<file path="config.mk">
export PLATFORM = ihp-sg13g2
export DESIGN_NAME = sw_alloc_vc
export DESIGN_NICKNAME = d
export VERILOG_FILES = /design/src/rtl/sw_alloc_pkg.sv /design/src/rtl/sw_alloc_vc_rr_arb.sv /design/src/rtl/sw_alloc_vc.sv
export SDC_FILE = /design/constraint.sdc
export NUM_CORES = 1
export LEC_CHECK = 0
export ABC_AREA = 1
export BUFFER_PORTS_ARGS = -buffer_cell sg13g2_buf_2
export CAP_MARGIN = 20
export CELL_PAD_IN_SITES_DETAIL_PLACEMENT = 1
export CELL_PAD_IN_SITES_GLOBAL_PLACEMENT = 1
export CORE_MARGIN = 20
export CORE_UTILIZATION = 40
export CTS_BUF_LIST = sg13g2_buf_4 sg13g2_buf_8
export DETAILED_ROUTE_END_ITERATION = 10
export MAX_ROUTING_LAYER = Metal4
export PLACE_DENSITY_LB_ADDON = 0.1
export SYNTH_ARGS = -nofsm -noshare
export SYNTH_HDL_FRONTEND = slang
export SYNTH_SLANG_ARGS = --single-unit
</file>
<file path="constraint.sdc">
create_clock -name clk -period 3.2 [get_ports clk]
set_input_delay 0.32 -clock clk [delete_from_list [all_inputs] [get_ports clk]]
set_output_delay 0.32 -clock clk [all_outputs]
set_load 0.05 [all_outputs]
</file>
<file path="src/rtl/sw_alloc_pkg.sv">
// Shared definitions for the switch allocator: port directions, XY turn
// legality, guide bit mapping, owner record and output FSM encodings.
package sw_alloc_pkg;

  localparam int DIR_S = 0;
  localparam int DIR_W = 1;
  localparam int DIR_N = 2;
  localparam int DIR_E = 3;
  localparam int DIR_L = 4;
  localparam int NDIR  = 5;

  // Output FSM states
  localparam logic ST_IDLE = 1'b0;
  localparam logic ST_BUSY = 1'b1;

  // Input VC holding an output: direction plus VC number (room for 16 VCs)
  typedef struct packed {
    logic [2:0] dir;
    logic [3:0] vc;
  } owner_t;

  // XY routing turn table; any out_dir above 4 is rejected as well
  function automatic logic legal(input int in_dir, input int out_dir);
    case (in_dir)
      DIR_S:   legal = (out_dir == DIR_W) || (out_dir == DIR_N) ||
                       (out_dir == DIR_E) || (out_dir == DIR_L);
      DIR_W:   legal = (out_dir == DIR_E) || (out_dir == DIR_L);
      DIR_N:   legal = (out_dir == DIR_S) || (out_dir == DIR_W) ||
                       (out_dir == DIR_E) || (out_dir == DIR_L);
      DIR_E:   legal = (out_dir == DIR_W) || (out_dir == DIR_L);
      DIR_L:   legal = (out_dir == DIR_S) || (out_dir == DIR_W) ||
                       (out_dir == DIR_N) || (out_dir == DIR_E);
      default: legal = 1'b0;
    endcase
  endfunction

  // Bit position of a legal turn inside the input's compacted guide vector
  function automatic int rtg_idx(input int in_dir, input int out_dir);
    case (in_dir)
      DIR_S:   rtg_idx = out_dir - 1;                               // W,N,E,L
      DIR_W:   rtg_idx = out_dir - 3;                               // E,L
      DIR_N:   rtg_idx = (out_dir < DIR_E) ? out_dir : out_dir - 1; // S,W,E,L
      DIR_E:   rtg_idx = (out_dir == DIR_W) ? 0 : 1;                // W,L
      default: rtg_idx = out_dir;                                   // S,W,N,E
    endcase
  endfunction

endpackage

</file>
<file path="src/rtl/sw_alloc_vc_rr_arb.sv">
// Round-robin arbiter: grants the first request at or after the pointer,
// wrapping; the pointer moves past the winner only on an enabled grant.
module rr_arb #(
  parameter int N = 10
) (
  input  logic         clk,
  input  logic         rst,
  input  logic [N-1:0] req,
  input  logic         en,
  output logic [N-1:0] gnt
);

  localparam int PW = (N > 1) ? $clog2(N) : 1;

  logic [PW-1:0] ptr_reg, ptr_next;
  logic [N-1:0]  pick;
  logic          found;

  // Search from the pointer upward first, then wrap to the low indices
  always_comb begin
    pick  = '0;
    found = 1'b0;
    for (int i = 0; i < N; i++) begin
      if (!found && req[i] && (i >= int'(ptr_reg))) begin
        pick[i] = 1'b1;
        found   = 1'b1;
      end
    end
    for (int i = 0; i < N; i++) begin
      if (!found && req[i]) begin
        pick[i] = 1'b1;
        found   = 1'b1;
      end
    end
  end

  assign gnt = en ? pick : '0;

  // Next pointer is one past the winner, modulo N
  always_comb begin
    ptr_next = ptr_reg;
    if (en && found) begin
      for (int i = 0; i < N; i++) begin
        if (pick[i]) ptr_next = (i == N - 1) ? '0 : PW'(i + 1);
      end
    end
  end

  // Pointer register
  always_ff @(posedge clk or posedge rst) begin
    if (rst) ptr_reg <= '0;
    else     ptr_reg <= ptr_next;
  end

endmodule

</file>
<file path="src/rtl/sw_alloc_vc.sv">
// Switch allocator for the 5-port router crossbar. One IDLE/BUSY owner FSM
// and one round-robin arbiter per output; a grant lasts until that output
// transfers a tail flit. Guides are decoded from the registered owners.
module sw_alloc_vc
  import sw_alloc_pkg::*;
#(
  parameter int VCN = 2
) (
  input  logic                          clk,
  input  logic                          rst,
  input  logic [4:0][VCN-1:0]           req,
  input  logic [4:0][VCN-1:0][2:0]      reqdir,
  input  logic [4:0]                    ofire,
  input  logic [4:0]                    otail,
  output logic [VCN-1:0][3:0]           srtg,
  output logic [VCN-1:0][1:0]           wrtg,
  output logic [VCN-1:0][3:0]           nrtg,
  output logic [VCN-1:0][1:0]           ertg,
  output logic [VCN-1:0][3:0]           lrtg,
  output logic [4:0]                    obusy,
  output logic                          rterr
);

  localparam int NC = NDIR * VCN;

  logic [4:0]          state_reg, state_next;
  owner_t [4:0]        owner_reg, owner_next;
  logic [4:0][VCN-1:0] held;
  logic [4:0][NC-1:0]  cand;
  logic [4:0][NC-1:0]  gnt;
  logic                illegal_any;
  logic                rterr_reg;

  // An input VC that already owns some output may not compete again
  always_comb begin
    held = '0;
    for (int d = 0; d < NDIR; d++) begin
      for (int v = 0; v < VCN; v++) begin
        for (int o = 0; o < NDIR; o++) begin
          if ((state_reg[o] == ST_BUSY) && (owner_reg[o].dir == 3'(d)) &&
              (owner_reg[o].vc == 4'(v)))
            held[d][v] = 1'b1;
        end
      end
    end
  end

  // Sort requests into per-output candidate vectors and flag illegal turns
  always_comb begin
    cand        = '0;
    illegal_any = 1'b0;
    for (int d = 0; d < NDIR; d++) begin
      for (int v = 0; v < VCN; v++) begin
        if (req[d][v] && !legal(d, int'(reqdir[d][v])))
          illegal_any = 1'b1;
        for (int o = 0; o < NDIR; o++) begin
          if (req[d][v] && !held[d][v] && (reqdir[d][v] == 3'(o)) && legal(d, o))
            cand[o][d*VCN + v] = 1'b1;
        end
      end
    end
  end

  // Arbitration only runs while the output is idle, so a release cycle
  // always leaves a bubble before the next owner is chosen
  for (genvar gi = 0; gi < NDIR; gi++) begin : g_arb
    rr_arb #(.N(NC)) u_arb (
      .clk (clk),
      .rst (rst),
      .req (cand[gi]),
      .en  (state_reg[gi] == ST_IDLE),
      .gnt (gnt[gi])
    );
  end

  // Per-output FSM: latch the winner in IDLE, drop ownership on a tail fire
  always_comb begin
    state_next = state_reg;
    owner_next = owner_reg;
    for (int o = 0; o < NDIR; o++) begin
      case (state_reg[o])
        ST_IDLE: begin
          if (|gnt[o]) begin
            state_next[o] = ST_BUSY;
            for (int i = 0; i < NC; i++) begin
              if (gnt[o][i]) begin
                owner_next[o].dir = 3'(i / VCN);
                owner_next[o].vc  = 4'(i % VCN);
              end
            end
          end
        end
        default: begin
          if (ofire[o] && otail[o]) state_next[o] = ST_IDLE;
        end
      endcase
    end
  end

  // State, owner and error flag registers
  always_ff @(posedge clk or posedge rst) begin
    if (rst) begin
      state_reg <= {NDIR{ST_IDLE}};
      owner_reg <= '0;
      rterr_reg <= 1'b0;
    end else begin
      state_reg <= state_next;
      owner_reg <= owner_next;
      rterr_reg <= illegal_any;
    end
  end

  assign obusy = state_reg;
  assign rterr = rterr_reg;

  // Guide decode: only legal turns get a bit, so every guide bit has one driver
  for (genvar gi = 0; gi < NDIR; gi++) begin : g_in
    for (genvar gv = 0; gv < VCN; gv++) begin : g_vc
      for (genvar go = 0; go < NDIR; go++) begin : g_out
        if (legal(gi, go)) begin : g_turn
          localparam int BIT = rtg_idx(gi, go);
          logic hit;
          assign hit = (state_reg[go] == ST_BUSY) && (owner_reg[go].dir == 3'(gi)) &&
                       (owner_reg[go].vc == 4'(gv));
          if (gi == DIR_S) begin : g_s
            assign srtg[gv][BIT] = hit;
          end else if (gi == DIR_W) begin : g_w
            assign wrtg[gv][BIT] = hit;
          end else if (gi == DIR_N) begin : g_n
            assign nrtg[gv][BIT] = hit;
          end else if (gi == DIR_E) begin : g_e
            assign ertg[gv][BIT] = hit;
          end else begin : g_l
            assign lrtg[gv][BIT] = hit;
          end
        end
      end
    end
  end

endmodule

</file>
; ---- Word level (Yosys, flattened, before mapping)
; Cells that the tools add are included.
[word_totals]
reg_bits = 61
latch_bits = 0
mem_bits_rw = 0
romBits = 0
output_inout_bits = 38
elab_cells = 824
memories = 0
[op_classes]
add_sub_neg = 0
multipliers = 0
div_mod_pow = 0
order_cmp = 32
n_eq_ne = 81
shifts = 0
mux = 317
bitwise_logic = 5
n_reduce_logical = 372
[ops]
columns = op, count
row1 = $mux 7, 50
row2 = $mux 1, 230
row3 = $logic_and 1x1->1, 228
row4 = $mux 4, 32
row5 = $eq 3x3->1 const B, 33
row6 = $eq 3x2->1 const B, 30
row7 = $logic_not 1->1, 79
row8 = $reduce_bool 10->1, 5
row9 = $reduce_or 10->1, 5
row10 = $ge 3x4->1 const A, 12
row11 = $mux 10, 4
row12 = $eq 3x1->1 const B, 13
row13 = $logic_not 3->1, 13
row14 = $ge 1x4->1 const A, 8
row15 = $ge 4x4->1 const A, 8
row16 = $reduce_bool 8->1, 3
row17 = $logic_or 1x1->1, 22
row18 = $eq 4x1->1 const B, 5
row19 = $logic_not 4->1, 5
row20 = $ge 2x4->1 const A, 4
row21 = $reduce_and 3->1, 5
row22 = $reduce_and 2->1, 5
row23 = $mux 8, 1
row24 = $reduce_bool 4->1, 2
row25 = $not 1->1, 5

; ---- Depth between registers and ports, before layout
; Gate-level depths: netlist of the first run.
[logic_depth]
depth_word = 77
mapped_depth = 22

; ---- Cells and area by module
; From an unflattened synthesis of the first run, not the netlist that was laid out.
[unflattened]
hier_cells = 1060
hier_area_um2 = 10759.4
[modules_own_cells]
columns = mod, instances, cells_each, area_per_inst_um2
row1 = sw_alloc_vc, 1, 467, 4960.6
row2 = rr_arb at g_arb[0].u_arb ..., 4, 118, 1161.2
row3 = rr_arb at g_arb[4].u_arb, 1, 121, 1154.0

; ---- Worst setup path after synthesis of the first run
; OpenSTA, ideal clock, no wires.
[synth_path]
path_kind = register to register
from = register state_reg[3], in the netlist obusy[3]
to = register owner_reg[32] (netlist name)
setup_time_ps = 119
t_arrival_ps = 2102
required_time_ps = 3081
path_slack_ps = 980
stages_incl_launch_ff = 21
path_buffers = 2
synth_period_minus_slack_ps = 2220
cell_sequence = dfrbpq_1 buf_8 nand2_2 nor4_2 nand3b_1 nor2_1 nand3_1 nand3_1 nor3_2 nand4_1 nor3_2 nand3_1 nor2_2 nand2_1 nand2_2 nor2b_2 nand3_1 buf_4 nand2_2 nand2_1 nand2b_2
[synth_via]
word_cells_on_any_way = 141
classes_between = mux (64) / reduce/logical (77)
[synth_lines]
columns = item, line
row1 = start: declaration, sw_alloc_vc.sv:26  ; logic [4:0] state_reg, state_next;
row2 = start signal: assignment, sw_alloc_vc.sv:103  ; state_reg <= {NDIR{ST_IDLE}};
row3 = start signal: assignment, sw_alloc_vc.sv:107  ; state_reg <= state_next;
row4 = $logic_and 1x1->1 * (2 in a row), --
row5 = named net g_in[1].g_vc[0].g_out[3].g_turn.hit, sw_alloc_vc.sv:122  ; logic hit;
row6 = $mux 1 * (2 in a row), sw_alloc_vc.sv:40  ; if ((state_reg[o] == ST_BUSY) && (owner_reg[o].dir == 3'(d)) &&
row7 = $logic_not 1->1 *, sw_alloc_vc.sv:57  ; if (req[d][v] && !held[d][v] && (reqdir[d][v] == 3'(o)) && legal(d, o))
row8 = $logic_and 1x1->1 * (2 in a row), sw_alloc_vc.sv:57
row9 = $mux 1 *, sw_alloc_vc.sv:57
row10 = $logic_and 1x1->1 (2 in a row), sw_alloc_vc_rr_arb.sv:24  ; if (!found && req[i] && (i >= int'(ptr_reg))) begin
row11 = $mux 1, sw_alloc_vc_rr_arb.sv:24
row12 = (+38 left out), --
row13 = $logic_not 1->1, sw_alloc_vc_rr_arb.sv:30  ; if (!found && req[i]) begin
row14 = $logic_and 1x1->1, sw_alloc_vc_rr_arb.sv:30
row15 = $mux 1, sw_alloc_vc_rr_arb.sv:30
row16 = $logic_not 1->1, sw_alloc_vc_rr_arb.sv:30
row17 = $logic_and 1x1->1, sw_alloc_vc_rr_arb.sv:30
row18 = $mux 1, sw_alloc_vc_rr_arb.sv:30
row19 = $mux 8 *, sw_alloc_vc_rr_arb.sv:37  ; assign gnt = en ? pick : '0;
row20 = $mux 7 (3 in a row), sw_alloc_vc.sv:86  ; if (gnt[o][i]) begin
row21 = end signal: assignment, sw_alloc_vc.sv:108  ; owner_reg <= owner_next;
row22 = end: declaration, sw_alloc_vc.sv:27  ; owner_t [4:0] owner_reg, owner_next;
; Mark *: on every way through the listed nets, which the timed path passes. The rest lies on a longest branch.
; A chain may end at the register's enable or synchronous reset.

; ---- Worst setup path after layout of the first run
[layout_path]
from = register owner_reg[27] (netlist name)
to = register owner_reg[25] (netlist name)
[layout_via]
elab_chain_cells = 66
word_cells_on_any_way = 145
classes_between = eq/ne (3) / mux (64) / reduce/logical (78)
[layout_rtl]
columns = item, line
row1 = $logic_not 3->1, sw_alloc_vc.sv:40
row2 = $logic_and 1x1->1 (2 in a row), sw_alloc_vc.sv:40
row3 = $mux 1 (2 in a row), sw_alloc_vc.sv:40
row4 = $logic_not 1->1, sw_alloc_vc.sv:57
row5 = $logic_and 1x1->1 (2 in a row), sw_alloc_vc.sv:57
row6 = $mux 1, sw_alloc_vc.sv:57
row7 = $logic_and 1x1->1, sw_alloc_vc_rr_arb.sv:24
row8 = $mux 1, sw_alloc_vc_rr_arb.sv:24
row9 = (+47 left out), --
row10 = $logic_and 1x1->1, sw_alloc_vc_rr_arb.sv:30
row11 = $mux 1, sw_alloc_vc_rr_arb.sv:30
row12 = $logic_not 1->1, sw_alloc_vc_rr_arb.sv:30
row13 = $logic_and 1x1->1, sw_alloc_vc_rr_arb.sv:30
row14 = $mux 1, sw_alloc_vc_rr_arb.sv:30
row15 = $mux 10 *, sw_alloc_vc_rr_arb.sv:37
row16 = $reduce_bool 10->1 (no source line) or $reduce_or 10->1 (tied branches), --
row17 = $reduce_and 3->1 (no source line), --
; Every way passes the cells marked *; elsewhere a longest branch is shown, timed or not.

==> impl_metrics.prom, run 1 <==
# TYPE chip_impl_metric gauge
chip_impl_info{name="worstPathCellList",value="buf_1, nor2_1, nand3_1, nand3_1, nor3_1, nand3b_1, nand4_1, nor2_2, nand4_1, nor3_2, nand2_1, nor3_2, nand3_1, nand2_1, nor2_1, nand2_2, nand2_2, buf_1, nand2_1, nand2b_1"} 1
chip_impl_info{name="synthMostInstantiatedCell",value="sg13g2_inv_1"} 1
chip_impl_metric{name="post_synth_num_cell_types",unit=""} 33
chip_impl_info{name="grt-busiest-layer",value="Metal2"} 1
chip_impl_metric{name="gr-usage-metal3",unit="%"} 14.4
chip_impl_metric{name="synth_simple_gate_area_share",unit="%"} 47.5
chip_impl_info{name="critPathLaunchType",value="flop"} 1
chip_impl_metric{name="holdWs",unit="ps"} 289
chip_impl_metric{name="cts_setup_buffers",unit=""} 0
chip_impl_metric{name="finalCriticalPeriod",unit="ps"} 2670
chip_impl_info{name="root_buffer",value="sg13g2_buf_4"} 1
chip_impl_metric{name="drt_wl_total",unit="µm"} 20200
chip_impl_metric{name="grt.total_usage",unit="%"} 12.5
chip_impl_metric{name="fmax",unit="MHz"} 375
chip_impl_metric{name="switching_power_as_a_share_of_total_power",unit="%"} 44.6
chip_impl_info{name="largest_family_of_logic_cells_by_synthesized_area",value="simple AND/OR/NAND/NOR gates"} 1
chip_impl_metric{name="clkTransAtPathRegs",unit="ps"} 60
chip_impl_metric{name="max_slew_margin",unit="%"} 84.5
chip_impl_metric{name="net-switching-power",unit="mW"} 1.22
chip_impl_metric{name="maxCapViolCount",unit=""} 0
chip_impl_metric{name="fp.dieArea",unit="mm²"} 0.0303
chip_impl_metric{name="cp_data_arrival_time",unit="ps"} 2800
chip_impl_metric{name="timing.critical_path.buf_inv",unit=""} 2
chip_impl_metric{name="power.static_leakage",unit="nW"} 526
chip_impl_metric{name="finalHoldViolations",unit=""} 0
chip_impl_metric{name="gpl.final_weighted_congestion",unit=""} 0.714
chip_impl_info{name="synthDominantAreaCellType",value="sg13g2_dfrbpq_1"} 1
chip_impl_info{name="hold_path_class",value="in2reg"} 1
chip_impl_metric{name="synth_seq_cells",unit=""} 41
chip_impl_metric{name="synth_compound_area_share",unit="%"} 9.04
chip_impl_info{name="critPathTopFamily",value="simple AND/OR/NAND/NOR gates"} 1
chip_impl_metric{name="max_reg_flops",unit=""} 19
chip_impl_metric{name="worstPathMaxFanout",unit=""} 8
chip_impl_metric{name="netlist_area",unit="mm²"} 0.00720
chip_impl_metric{name="seq_area_frac_synth",unit="%"} 27.9
chip_impl_metric{name="grt_antenna_before_repair",unit=""} 0
chip_impl_metric{name="grt_pass1_wl",unit="µm"} 31600
chip_impl_metric{name="vias",unit=""} 4536
chip_impl_metric{name="fin_skew",unit="ps"} 10.5
chip_impl_metric{name="drt_first_iter_violations",unit=""} 281
chip_impl_metric{name="clkPwrFrac",unit="%"} 9.5
chip_impl_metric{name="dpl.hpwl",unit="µm"} 17300
chip_impl_metric{name="drc",unit=""} 0
chip_impl_metric{name="drt_pass1_iterations",unit=""} 5
chip_impl_info{name="setup.worst_path.class",value="reg2reg"} 1
chip_impl_metric{name="gr-usage-metal2",unit="%"} 22.2
chip_impl_metric{name="utilization",unit="%"} 45.8
chip_impl_metric{name="tap-cell-count",unit=""} 0
chip_impl_metric{name="layout.cells.non_filler",unit=""} 742
chip_impl_metric{name="initial_core_util",unit="%"} 41.9
chip_impl_metric{name="fin_crit_sh",unit="%"} 83.3
chip_impl_metric{name="syn_nets",unit=""} 721
chip_impl_metric{name="post_synth_mux_area_share",unit="%"} 0.252
chip_impl_metric{name="timing.critical_path.slowest_cell_delay",unit="ps"} 220
chip_impl_metric{name="htreeDepth",unit=""} 3
chip_impl_metric{name="grt_overflow",unit=""} 0
chip_impl_metric{name="core_footprint",unit="mm²"} 0.0172
chip_impl_metric{name="cts.sinks",unit=""} 41
chip_impl_metric{name="p_total",unit="mW"} 2.74
chip_impl_metric{name="clk-insertion-delay-late",unit="ps"} 240
chip_impl_metric{name="fin_nets",unit=""} 789
chip_impl_info{name="ys.flop_type",value="sg13g2_dfrbpq_1"} 1
chip_impl_metric{name="crit_required",unit="ps"} 3330
chip_impl_metric{name="timing.final.max_slew_violations",unit=""} 0
chip_impl_metric{name="first_global_vias",unit=""} 4632
chip_impl_metric{name="cts_hold_buf",unit=""} 0
chip_impl_metric{name="antenna_cells_inserted",unit=""} 0
chip_impl_metric{name="cts.path.max_buffers",unit=""} 2
chip_impl_metric{name="drv_fanout",unit=""} 0
chip_impl_metric{name="power.share.sequential",unit="%"} 42.3
chip_impl_metric{name="routedWlPerCell",unit="µm"} 27.2
chip_impl_metric{name="worst_pin_slew",unit="ps"} 387
chip_impl_metric{name="internal-power",unit="mW"} 1.52
chip_impl_metric{name="floorplan.rows",unit=""} 34
chip_impl_metric{name="syn_avg_cell_area",unit="µm²"} 10.8
chip_impl_metric{name="chipHeight",unit="µm"} 174
chip_impl_metric{name="area_delta_synth_final",unit="%"} 9.32
chip_impl_info{name="cp-end-kind",value="flop"} 1
chip_impl_metric{name="metal4_usage",unit="%"} 0.252
chip_impl_metric{name="syn-instance-count",unit=""} 669
chip_impl_info{name="setup_repair_after_global_routing_missed_its_margin",value="no"} 1
chip_impl_metric{name="synth_warnings",unit=""} 1
chip_impl_metric{name="portBuffers",unit=""} 89
chip_impl_metric{name="post_route_cells_drive_above_1_share",unit="%"} 17.3
chip_impl_info{name="timing.critical_path.slowest_stage_cell",value="sg13g2_nand4_1"} 1
chip_impl_metric{name="via_per_inst",unit=""} 6.11
chip_impl_info{name="synth.cells.most_frequent",value="sg13g2_inv_1 (123), sg13g2_nand2_1 (110), sg13g2_nand3_1 (60)"} 1
chip_impl_metric{name="inserted_clock_buffers",unit=""} 9
chip_impl_info{name="status",value="completed"} 1
chip_impl_metric{name="total_number_of_cells_along_the_worst_setup_path",unit=""} 20
chip_impl_metric{name="numPlacedInstances",unit=""} 726
chip_impl_metric{name="max-vdd-ir-drop",unit="mV"} 5.32
chip_impl_metric{name="r2r.worst_path.cells",unit=""} 20
chip_impl_info{name="yosys-top-cells-area",value="sg13g2_dfrbpq_1 (28%), sg13g2_nand2_1 (11%), sg13g2_inv_1 (9.3%), sg13g2_nand3_1 (7.6%), sg13g2_nor2_1 (5.9%)"} 1
chip_impl_info{name="tritoncts",value="built"} 1
chip_impl_metric{name="floorplan.die.width",unit="µm"} 174
chip_impl_metric{name="hold_path_depth",unit=""} 3
chip_impl_metric{name="p_per_area",unit="mW/mm²"} 348
chip_impl_metric{name="finalSetupTns",unit="ps"} 0
chip_impl_metric{name="io-pin-count",unit=""} 90
chip_impl_metric{name="synth_largest_type_area_fraction",unit="%"} 27.9
chip_impl_metric{name="final_antenna_net_count",unit=""} 0
chip_impl_metric{name="filler_cell_count",unit=""} 1406
chip_impl_metric{name="combinational_share_of_power",unit="%"} 48.2
chip_impl_metric{name="largest_net_degree_at_the_start_of_global_routing",unit=""} 9
chip_impl_metric{name="yosys.area_share.xor_xnor",unit="%"} 0
chip_impl_metric{name="post_cts.resized_instances",unit=""} 0
chip_impl_metric{name="report.final.setup_viol",unit=""} 0
==> placed cells by master (no fill, tap or decap) <==
| cell | synthesis | layout |
|---|---|---|
| sg13g2_inv_1 | 123 | 130 |
| sg13g2_nand2_1 | 110 | 110 |
| sg13g2_buf_2 | 1 | 89 |
| sg13g2_nand3_1 | 60 | 60 |
| sg13g2_nor2_1 | 59 | 59 |
| sg13g2_dfrbpq_1 | 41 | 41 |
| sg13g2_nor3_1 | 37 | 37 |
| sg13g2_o21ai_1 | 35 | 35 |
| sg13g2_a21oi_1 | 30 | 30 |
| sg13g2_nand4_1 | 26 | 26 |
| sg13g2_nand2b_1 | 23 | 23 |
| sg13g2_nor4_1 | 18 | 18 |
| sg13g2_nor2b_1 | 12 | 12 |
| sg13g2_buf_1 | 36 | 11 |
| sg13g2_buf_4 | 3 | 9 |
| sg13g2_nand2_2 | 7 | 7 |
| sg13g2_nand3b_1 | 7 | 7 |
| sg13g2_and2_1 | 6 | 6 |
| sg13g2_nor3_2 | 6 | 6 |
| sg13g2_inv_2 | 5 | 5 |
| sg13g2_nor2_2 | 5 | 5 |
| sg13g2_nor4_2 | 4 | 4 |
| sg13g2_a22oi_1 | 2 | 2 |
| sg13g2_a21o_1 | 2 | 2 |
| sg13g2_inv_4 | 1 | 1 |
| sg13g2_or4_1 | 1 | 1 |
| sg13g2_nor2b_2 | 1 | 1 |
| sg13g2_or3_1 | 1 | 1 |
| sg13g2_mux2_1 | 1 | 1 |
| sg13g2_a221oi_1 | 1 | 1 |
| sg13g2_or2_1 | 1 | 1 |
| sg13g2_nand2b_2 | 1 | 1 |
==> per-stage QoR <==
stage               cell area (µm²)  setup slack (ps)
detailed placement             7710               623
floorplan                      7200               980
global route                   7880               259
finish                         7880               533
global placement               7710               645
CTS                            7880               598
==> final timing paths <==
path	start	end	slack, ps
hold reg to reg	owner_reg[27]$_DFFE_PP0P_	owner_reg[27]$_DFFE_PP0P_	300
max in group asynchronous	rst	owner_reg[21]$_DFFE_PP0P_	2180
setup / recovery	owner_reg[27]$_DFFE_PP0P_	owner_reg[25]$_DFFE_PP0P_	530
hold / removal	ofire[3]	obusy[3]$_DFF_PP0_	290
min in group asynchronous	rst	g_arb[4].u_arb.ptr_reg[3]$_DFFE_PP0P_	460
setup reg to reg	owner_reg[27]$_DFFE_PP0P_	owner_reg[25]$_DFFE_PP0P_	530
==> cells by family after synthesis <==
kind of cell,Yosys count
simple gates,385
buf+inv,172
compound gates,70
flops,41
mux,1
==> routing by layer <==
| metal | routed length, µm | part of all wire (%) | vias to the layer above |
|---|---|---|---|
| Metal1 | - | - | 2312 |
| Metal2 | 10400 | 52 | 2098 |
| Metal3 | 9170 | 45 | 126 |
| Metal4 | 620 | 3.1 | 0 |
| Metal5 | 0 | 0 | - |
==> worst reg2reg max path: cells and delay by family (launching register included) <==
family	cells	stage delay (ps)
AND/OR/NAND/NOR	18	2100
buffers and inverters	2	280
flip-flops	1	180
==> cell type report <==
| cell class | count | area [µm²] | area share, % |
|---|---|---|---|
| Clock inverter | 7 | 38.1 | 0.484 |
| Timing Repair Buffer | 100 | 887 | 11.3 |
| Sequential cell | 41 | 2010 | 25.5 |
| Multi-Input combinational cell | 456 | 4100 | 52.0 |
| Inverter | 129 | 717 | 9.10 |
| Clock buffer | 9 | 131 | 1.66 |
==> power groups by stage <==
stage / clock, mW / sequential (mW) / combinational (mW)
3_3_place_gp: 0 / 1.16 / 1.28
4_1_cts: 0.271 / 1.16 / 1.32
3_5_place_dp: 0 / 1.17 / 1.31
2_1_floorplan: 0 / 1.15 / 1.01
5_1_grt: 0.291 / 1.19 / 1.46
6_report: 0.261 / 1.16 / 1.32
Power figures use the tool's default switching activity.
==> run 2: changes to the inputs <==
Settings changed: ABC_AREA 1 to 0.
Clock period 3.2 ns to 2.69 ns, I/O delays scaled along.
==> run 2 against run 1 <==
Hold slack lost 56 ps. First-iteration DRC count shrank 6.4%. Sequential share of layout area is 2.8 points lower. Total power grew 39%. Via count up 11%. Core utilization is 1.9 points lower. Maximum frequency is 11% higher. Register-to-register slack lost 240 ps. Combinational power increased by 45%. Critical endpoint is now g_arb[1].u_arb.ptr_reg[0]$_DFFE_PP0P_. Largest power group unchanged.
==> impl_metrics.prom, run 2 <==
# TYPE chip_impl_metric gauge
chip_impl_metric{name="route.metal4.wl",unit="µm"} 826
chip_impl_metric{name="netlist_area",unit="mm²"} 0.00836
chip_impl_metric{name="htreeDepth",unit=""} 3
chip_impl_metric{name="tap-cell-count",unit=""} 0
chip_impl_metric{name="io-pin-count",unit=""} 90
chip_impl_metric{name="routedWlPerCell",unit="µm"} 32.2
chip_impl_info{name="synthMostInstantiatedCell",value="sg13g2_o21ai_1"} 1
chip_impl_metric{name="final_worst_slack",unit="ps"} 293
chip_impl_metric{name="crit_required",unit="ps"} 2760
chip_impl_metric{name="core_footprint",unit="mm²"} 0.0201
chip_impl_metric{name="drt_first_iter_violations",unit=""} 263
chip_impl_metric{name="inserted_clock_buffers",unit=""} 9
chip_impl_metric{name="report.final.setup_viol",unit=""} 0
chip_impl_info{name="setup.worst_path.class",value="reg2reg"} 1
chip_impl_metric{name="power.static_leakage",unit="nW"} 668
chip_impl_metric{name="first_global_vias",unit=""} 5199
chip_impl_metric{name="fin_crit_sh",unit="%"} 89.1
chip_impl_info{name="status",value="completed"} 1
chip_impl_metric{name="timing.critical_path.slowest_cell_delay",unit="ps"} 350
chip_impl_metric{name="cts.sinks",unit=""} 41
chip_impl_metric{name="cp_data_arrival_time",unit="ps"} 2460
chip_impl_info{name="timing.rr.start",value="owner_reg[20]$_DFFE_PP0P_"} 1
chip_impl_metric{name="clk-insertion-delay-late",unit="ps"} 190
chip_impl_metric{name="area_delta_synth_final",unit="%"} 5.73
chip_impl_metric{name="timing.final.max_slew_violations",unit=""} 0
chip_impl_info{name="cp-end-kind",value="flop"} 1
chip_impl_metric{name="fp.dieArea",unit="mm²"} 0.0341
chip_impl_metric{name="max-vdd-ir-drop",unit="mV"} 3.84
chip_impl_metric{name="seq_area_frac_synth",unit="%"} 24.0
chip_impl_info{name="hold_end",value="obusy[2]$_DFF_PP0_"} 1
chip_impl_info{name="worst_hold_startpoint",value="otail[2]"} 1
chip_impl_metric{name="via_per_inst",unit=""} 6.81
chip_impl_metric{name="hold_path_depth",unit=""} 2
chip_impl_metric{name="pre_cts_slack",unit="ps"} 295
chip_impl_metric{name="max_slew_margin",unit="%"} 85.4
chip_impl_metric{name="synth_warnings",unit=""} 1
chip_impl_metric{name="grt_antenna_before_repair",unit=""} 0
chip_impl_metric{name="initial_core_util",unit="%"} 41.5
chip_impl_metric{name="grt.total_usage",unit="%"} 13.0
chip_impl_metric{name="clkTransAtPathRegs",unit="ps"} 30
chip_impl_metric{name="largest_net_degree_at_the_start_of_global_routing",unit=""} 9
chip_impl_metric{name="post_cts.resized_instances",unit=""} 0
chip_impl_metric{name="portBuffers",unit=""} 89
chip_impl_metric{name="cts_hold_buf",unit=""} 0
chip_impl_metric{name="syn-instance-count",unit=""} 675
chip_impl_metric{name="floorplan.rows",unit=""} 37
chip_impl_metric{name="r2r.worst_path.cells",unit=""} 10
chip_impl_info{name="tritoncts",value="built"} 1
chip_impl_metric{name="grt_overflow",unit=""} 0
chip_impl_metric{name="dpl.hpwl",unit="µm"} 19900
chip_impl_info{name="synth.cells.most_frequent",value="sg13g2_o21ai_1 (75), sg13g2_nand2_1 (58), sg13g2_a21oi_1 (50)"} 1
chip_impl_info{name="synthDominantAreaCellType",value="sg13g2_dfrbpq_1"} 1
chip_impl_info{name="timing.critical_path.slowest_stage_cell",value="sg13g2_nor4_2"} 1
chip_impl_metric{name="fin_nets",unit=""} 786
chip_impl_metric{name="antenna_cells_inserted",unit=""} 0
chip_impl_metric{name="finalSetupTns",unit="ps"} 0
chip_impl_metric{name="synth_largest_type_area_fraction",unit="%"} 24.0
chip_impl_info{name="worstPathCellList",value="nand3b_1, o21ai_1, nor4_2, nand3b_1, o21ai_1, nor3_2, a221oi_1, a21oi_2, and4_1, a21o_1"} 1
chip_impl_metric{name="finalCriticalPeriod",unit="ps"} 2400
chip_impl_metric{name="post_route_cells_drive_above_1_share",unit="%"} 18.0
chip_impl_metric{name="vias",unit=""} 5035
chip_impl_info{name="critPathLaunchType",value="flop"} 1
chip_impl_info{name="reg2reg_to",value="g_arb[1].u_arb.ptr_reg[0]$_DFFE_PP0P_"} 1
chip_impl_info{name="hold_path_class",value="in2reg"} 1
chip_impl_metric{name="fin_skew",unit="ps"} 8.28
chip_impl_metric{name="synth_seq_cells",unit=""} 41
chip_impl_metric{name="max_reg_flops",unit=""} 19
chip_impl_metric{name="metal3_length",unit="µm"} 10600
chip_impl_metric{name="final_antenna_net_count",unit=""} 0
chip_impl_metric{name="cts.path.max_buffers",unit=""} 2
chip_impl_metric{name="post_synth_num_cell_types",unit=""} 40
chip_impl_metric{name="routedLengthmetal2",unit="µm"} 12300
chip_impl_metric{name="drc",unit=""} 0
chip_impl_metric{name="floorplan.die.width",unit="µm"} 185
chip_impl_info{name="mostFrequentLayoutCells",value="sg13g2_buf_2 (90), sg13g2_o21ai_1 (75), sg13g2_nand2_1 (58)"} 1
chip_impl_metric{name="syn_avg_cell_area",unit="µm²"} 12.4
chip_impl_metric{name="grt_pass1_wl",unit="µm"} 36000
chip_impl_metric{name="worst_pin_slew",unit="ps"} 365
chip_impl_info{name="ys.flop_type",value="sg13g2_dfrbpq_1"} 1
chip_impl_metric{name="utilization",unit="%"} 43.9
chip_impl_info{name="final_common_cell",value="sg13g2_buf_2"} 1
chip_impl_metric{name="drv_fanout",unit=""} 0
chip_impl_metric{name="cts_setup_buffers",unit=""} 0
chip_impl_metric{name="drt_wl_total",unit="µm"} 23800
chip_impl_info{name="setup_repair_after_global_routing_missed_its_margin",value="no"} 1
chip_impl_metric{name="chipHeight",unit="µm"} 185
chip_impl_metric{name="p_per_area",unit="mW/mm²"} 431
chip_impl_metric{name="regToRegSetupSlack",unit="ps"} 290
chip_impl_metric{name="maxCapViolCount",unit=""} 0
chip_impl_metric{name="fmax",unit="MHz"} 417
chip_impl_metric{name="gpl.final_weighted_congestion",unit=""} 0.683
chip_impl_metric{name="worstPathMaxFanout",unit=""} 6
chip_impl_info{name="yosys-top-cells-area",value="sg13g2_dfrbpq_1 (24%), sg13g2_o21ai_1 (8.1%), sg13g2_a21oi_1 (5.4%), sg13g2_nand2_1 (5.0%), sg13g2_nor4_2 (4.7%)"} 1
chip_impl_info{name="root_buffer",value="sg13g2_buf_8"} 1
chip_impl_metric{name="finalHoldViolations",unit=""} 0
chip_impl_metric{name="syn_nets",unit=""} 727
chip_impl_metric{name="drt_pass1_iterations",unit=""} 4
-- run 2: report_power, final --
group	switching, mW	internal, mW
logic	1.26	0.662
clock network	0.199	0.254
registers	0.242	1.19
total	1.70	2.11
-- run 2: layout make-up --
cell class | count | area (µm²)
multi-input combinational | 525 | 5360
timing repair buffer | 112 | 976
sequential | 41 | 2010
clock inverter | 7 | 38.1
inverter | 45 | 249
clock buffer | 9 | 212
fill | 1565 | 11300
-- run 2: critical path: cells and delay by family (launching register included) --
family / cells / cell delay (ps)
AOI/OAI and AO/OA: 5 / 1020
DFF: 1 / 230
and+or+nand+nor: 5 / 1040
-- run 2: through the flow --
step | cell area, µm² | power [mW] | hold slack [ps] | std cells
floorplan | 8360 | 3.04 | 288 | 675
global placement | 8590 | 3.30 | 311 | 723
detailed placement | 8590 | 3.34 | 314 | 723
CTS | 8840 | 3.81 | 219 | 739
global route | 8840 | 4.06 | 217 | 739
finish | 8840 | 3.81 | 233 | 739
-- run 2: layer usage --
layer   global-route usage, %  part of all wire, %
Metal2                   23.9                   52
Metal3                   14.6                   45
Metal4                      0                  3.5
Metal5                      -                    0
-- run 2: cells by family (layout without fill, tap and decap cells) --
| group | after synthesis | count (layout) | share of synthesized area [%] |
|---|---|---|---|
| compound gates | 177 | 177 | 21.1 |
| xor+xnor | 2 | 2 | 0.347 |
| mux | 13 | 13 | 2.86 |
| flops | 41 | 41 | 24.0 |
| simple gates | 333 | 333 | 39.8 |
| buf+inv | 109 | 173 | 11.9 |
-- run 2: worst max path at each step --
stage / from / end / slack, ps
finish: owner_reg[20]$_DFFE_PP0P_ / g_arb[1].u_arb.ptr_reg[0]$_DFFE_PP0P_ / 290
CTS: owner_reg[20]$_DFFE_PP0P_ / g_arb[1].u_arb.ptr_reg[0]$_DFFE_PP0P_ / 280
global placement: req[1] / g_arb[1].u_arb.ptr_reg[0]$_DFFE_PP0P_ / 410
floorplan: obusy[3]$_DFF_PP0_ / g_arb[3].u_arb.ptr_reg[2]$_DFFE_PP0P_ / 670
detailed placement: owner_reg[20]$_DFFE_PP0P_ / g_arb[1].u_arb.ptr_reg[0]$_DFFE_PP0P_ / 300
global route: owner_reg[0]$_DFFE_PP0P_ / g_arb[1].u_arb.ptr_reg[0]$_DFFE_PP0P_ / 60
==> run 3: changes to the inputs <==
Settings changed: ABC_AREA 0 to 1, HOLD_SLACK_MARGIN set to 0.03.
==> run 3 against run 2 <==
Sequential power decreased by 3%. Largest power group unchanged. Clock power decreased by 32%. Critical endpoint is now g_arb[4].u_arb.ptr_reg[1]$_DFFE_PP0P_. Flip-flop and latch count unchanged.
==> impl_metrics.prom, run 3 (synthesized netlist as in run 1, its figures left out) <==
# TYPE chip_impl_metric gauge
chip_impl_metric{name="dpl.hpwl",unit="µm"} 17400
chip_impl_info{name="worstPathCellList",value="buf_1, nor4_2, nand3b_1, nor2_1, nand3_1, nand3_1, nor3_2, nand4_1, nor3_2, nand3_1, buf_1, nor2_2, nand2_1, nand2_2, nor2b_2, nand3_1, nand2_2, nand2_1, nand2_1"} 1
chip_impl_metric{name="area_delta_synth_final",unit="%"} 13.6
chip_impl_info{name="final_common_cell",value="sg13g2_inv_1"} 1
chip_impl_metric{name="cts.sinks",unit=""} 41
chip_impl_metric{name="grt_overflow",unit=""} 0
chip_impl_metric{name="timing.final.max_slew_violations",unit=""} 0
chip_impl_metric{name="power.static_leakage",unit="nW"} 510
chip_impl_info{name="root_buffer",value="sg13g2_buf_4"} 1
chip_impl_metric{name="via_per_inst",unit=""} 6.10
chip_impl_metric{name="report.final.setup_viol",unit=""} 0
chip_impl_metric{name="clkTransAtPathRegs",unit="ps"} 50
chip_impl_metric{name="utilization",unit="%"} 47.6
chip_impl_info{name="setup.worst_path.class",value="reg2reg"} 1
chip_impl_metric{name="finalHoldViolations",unit=""} 0
chip_impl_info{name="timing.critical_path.slowest_stage_cell",value="sg13g2_nand4_1"} 1
chip_impl_metric{name="worstPathMaxFanout",unit=""} 8
chip_impl_info{name="critPathLaunchType",value="flop"} 1
chip_impl_metric{name="drt_pass1_iterations",unit=""} 4
chip_impl_metric{name="pre_cts_slack",unit="ps"} 120
chip_impl_metric{name="maxCapViolCount",unit=""} 0
chip_impl_metric{name="drt_wl_total",unit="µm"} 21000
chip_impl_metric{name="floorplan.die.width",unit="µm"} 174
chip_impl_metric{name="post_route_cells_drive_above_1_share",unit="%"} 19.7
chip_impl_metric{name="holdWs",unit="ps"} 227
chip_impl_metric{name="portBuffers",unit=""} 89
chip_impl_metric{name="fmax",unit="MHz"} 390
chip_impl_metric{name="chipHeight",unit="µm"} 174
chip_impl_metric{name="io-pin-count",unit=""} 90
chip_impl_metric{name="htreeDepth",unit=""} 3
chip_impl_metric{name="largest_net_degree_at_the_start_of_global_routing",unit=""} 9
chip_impl_metric{name="place_area",unit="mm²"} 0.00772
chip_impl_info{name="mostFrequentLayoutCells",value="sg13g2_inv_1 (128), sg13g2_nand2_1 (106), sg13g2_buf_2 (89)"} 1
chip_impl_metric{name="core_footprint",unit="mm²"} 0.0172
chip_impl_info{name="critical_path.most_common_cell",value="sg13g2_nand3_1"} 1
chip_impl_metric{name="fin_skew",unit="ps"} 9.30
chip_impl_metric{name="final_antenna_net_count",unit=""} 0
chip_impl_info{name="critPathTopFamily",value="simple AND/OR/NAND/NOR gates"} 1
chip_impl_metric{name="timing.critical_path.slowest_cell_delay",unit="ps"} 280
chip_impl_metric{name="finalSetupTns",unit="ps"} 0
chip_impl_metric{name="max_slew_margin",unit="%"} 86.1
chip_impl_metric{name="tap-cell-count",unit=""} 0
chip_impl_metric{name="grt_pass1_wl",unit="µm"} 30900
chip_impl_metric{name="finalCriticalPeriod",unit="ps"} 2570
chip_impl_metric{name="fin_nets",unit=""} 815
chip_impl_metric{name="antenna_cells_inserted",unit=""} 0
chip_impl_metric{name="final_worst_slack",unit="ps"} 123
chip_impl_metric{name="grt_antenna_before_repair",unit=""} 0
chip_impl_metric{name="cts.path.max_buffers",unit=""} 2
chip_impl_metric{name="crit_required",unit="ps"} 2820
chip_impl_metric{name="clk-insertion-delay-late",unit="ps"} 250
chip_impl_metric{name="max-vdd-ir-drop",unit="mV"} 6.05
chip_impl_metric{name="first_global_vias",unit=""} 4689
chip_impl_metric{name="p_per_area",unit="mW/mm²"} 413
chip_impl_metric{name="hold_path_depth",unit=""} 3
chip_impl_metric{name="worst_pin_slew",unit="ps"} 349
chip_impl_metric{name="fp.dieArea",unit="mm²"} 0.0303
chip_impl_metric{name="total_number_of_cells_along_the_worst_setup_path",unit=""} 19
chip_impl_metric{name="drv_fanout",unit=""} 0
chip_impl_metric{name="routedWlPerCell",unit="µm"} 27.3
chip_impl_metric{name="vias",unit=""} 4681
chip_impl_metric{name="max_reg_flops",unit=""} 19
chip_impl_metric{name="drt_first_iter_violations",unit=""} 213
chip_impl_metric{name="initial_core_util",unit="%"} 41.9
chip_impl_metric{name="grt.total_usage",unit="%"} 12.3
chip_impl_metric{name="stdcell_area",unit="mm²"} 0.00819
chip_impl_metric{name="gpl.final_weighted_congestion",unit=""} 0.698
chip_impl_metric{name="inserted_clock_buffers",unit=""} 9
chip_impl_metric{name="r2r.worst_path.cells",unit=""} 19
chip_impl_info{name="status",value="completed"} 1
chip_impl_metric{name="timing.critical_path.buf_inv",unit=""} 2
chip_impl_info{name="tritoncts",value="built"} 1
chip_impl_info{name="hold_path_class",value="in2reg"} 1
chip_impl_metric{name="fin_crit_sh",unit="%"} 95.4
chip_impl_metric{name="cp_data_arrival_time",unit="ps"} 2700
chip_impl_info{name="cp-end-kind",value="flop"} 1
chip_impl_metric{name="floorplan.rows",unit=""} 34
chip_impl_metric{name="drc",unit=""} 0
-- run 3: changes by cell type in the layout (fill, tap and decap cells not counted), sizes merged, moves of 16 or more --
cell and change:
a22oi -24, nand3 +35, nor3 +26, inv +84, a21o -16, a21oi -21, and2 -20, o21ai -40
nand2 +57
-- run 3: where the power goes --
| group | internal (mW) | switching [mW] |
|---|---|---|
| registers | 1.20 | 0.198 |
| clock network | 0.131 | 0.174 |
| logic | 0.534 | 1.14 |
-- run 3: worst min-delay path, stage by stage --
cell,delay [ps]
sg13g2_buf_2,50
sg13g2_a21oi_1,50
sg13g2_nand2b_1,70
-- run 3: final cells by class --
cell class,instances,area (µm²)
Clock buffer,9,131
Sequential cell,41,2020
Multi-Input combinational cell,456,4190
Clock inverter,7,38.1
Fill cell,1390,9020
Timing Repair Buffer,126,1090
Inverter,129,724
-- run 3: per-layer routing --
layer   wire (µm)  share of wire [%]  GRT usage [%]
Metal5          0                  0              -
Metal2      10800                 51           21.9
Metal4        800                3.8          0.414
Metal3       9420                 45           14.1
-- run 3: per-stage QoR --
step | cells | total power, mW
3_3_place_gp | 728 | 2.90
2_1_floorplan | 669 | 2.57
5_1_grt | 768 | 3.60
4_1_cts | 744 | 3.26
6_report | 768 | 3.38
3_5_place_dp | 728 | 2.95
-- run 3: what timing repair did --
| item | 4_1_cts | 5_1_grt |
|---|---|---|
| setup buffers | 0 | 24 |
| hold endpoints to repair | 0 | 0 |
| endpoints found under the setup margin | 0 | 33 |
| gates resized for setup | 0 | 22 |
| hold buffers | 0 | 0 |
-- run 3: worst paths after layout --
check,from,to,slack (ps)
worst max-delay path,owner_reg[27]$_DFFE_PP0P_,g_arb[4].u_arb.ptr_reg[1]$_DFFE_PP0P_,120
worst min register to register,g_arb[4].u_arb.ptr_reg[2]$_DFFE_PP0P_,g_arb[4].u_arb.ptr_reg[2]$_DFFE_PP0P_,310
min in group asynchronous,rst,g_arb[4].u_arb.ptr_reg[3]$_DFFE_PP0P_,420
worst max register to register,owner_reg[27]$_DFFE_PP0P_,g_arb[4].u_arb.ptr_reg[1]$_DFFE_PP0P_,120
worst min-delay path,ofire[1],obusy[1]$_DFF_PP0_,230
max in group asynchronous,rst,owner_reg[28]$_DFFE_PP0P_,1940
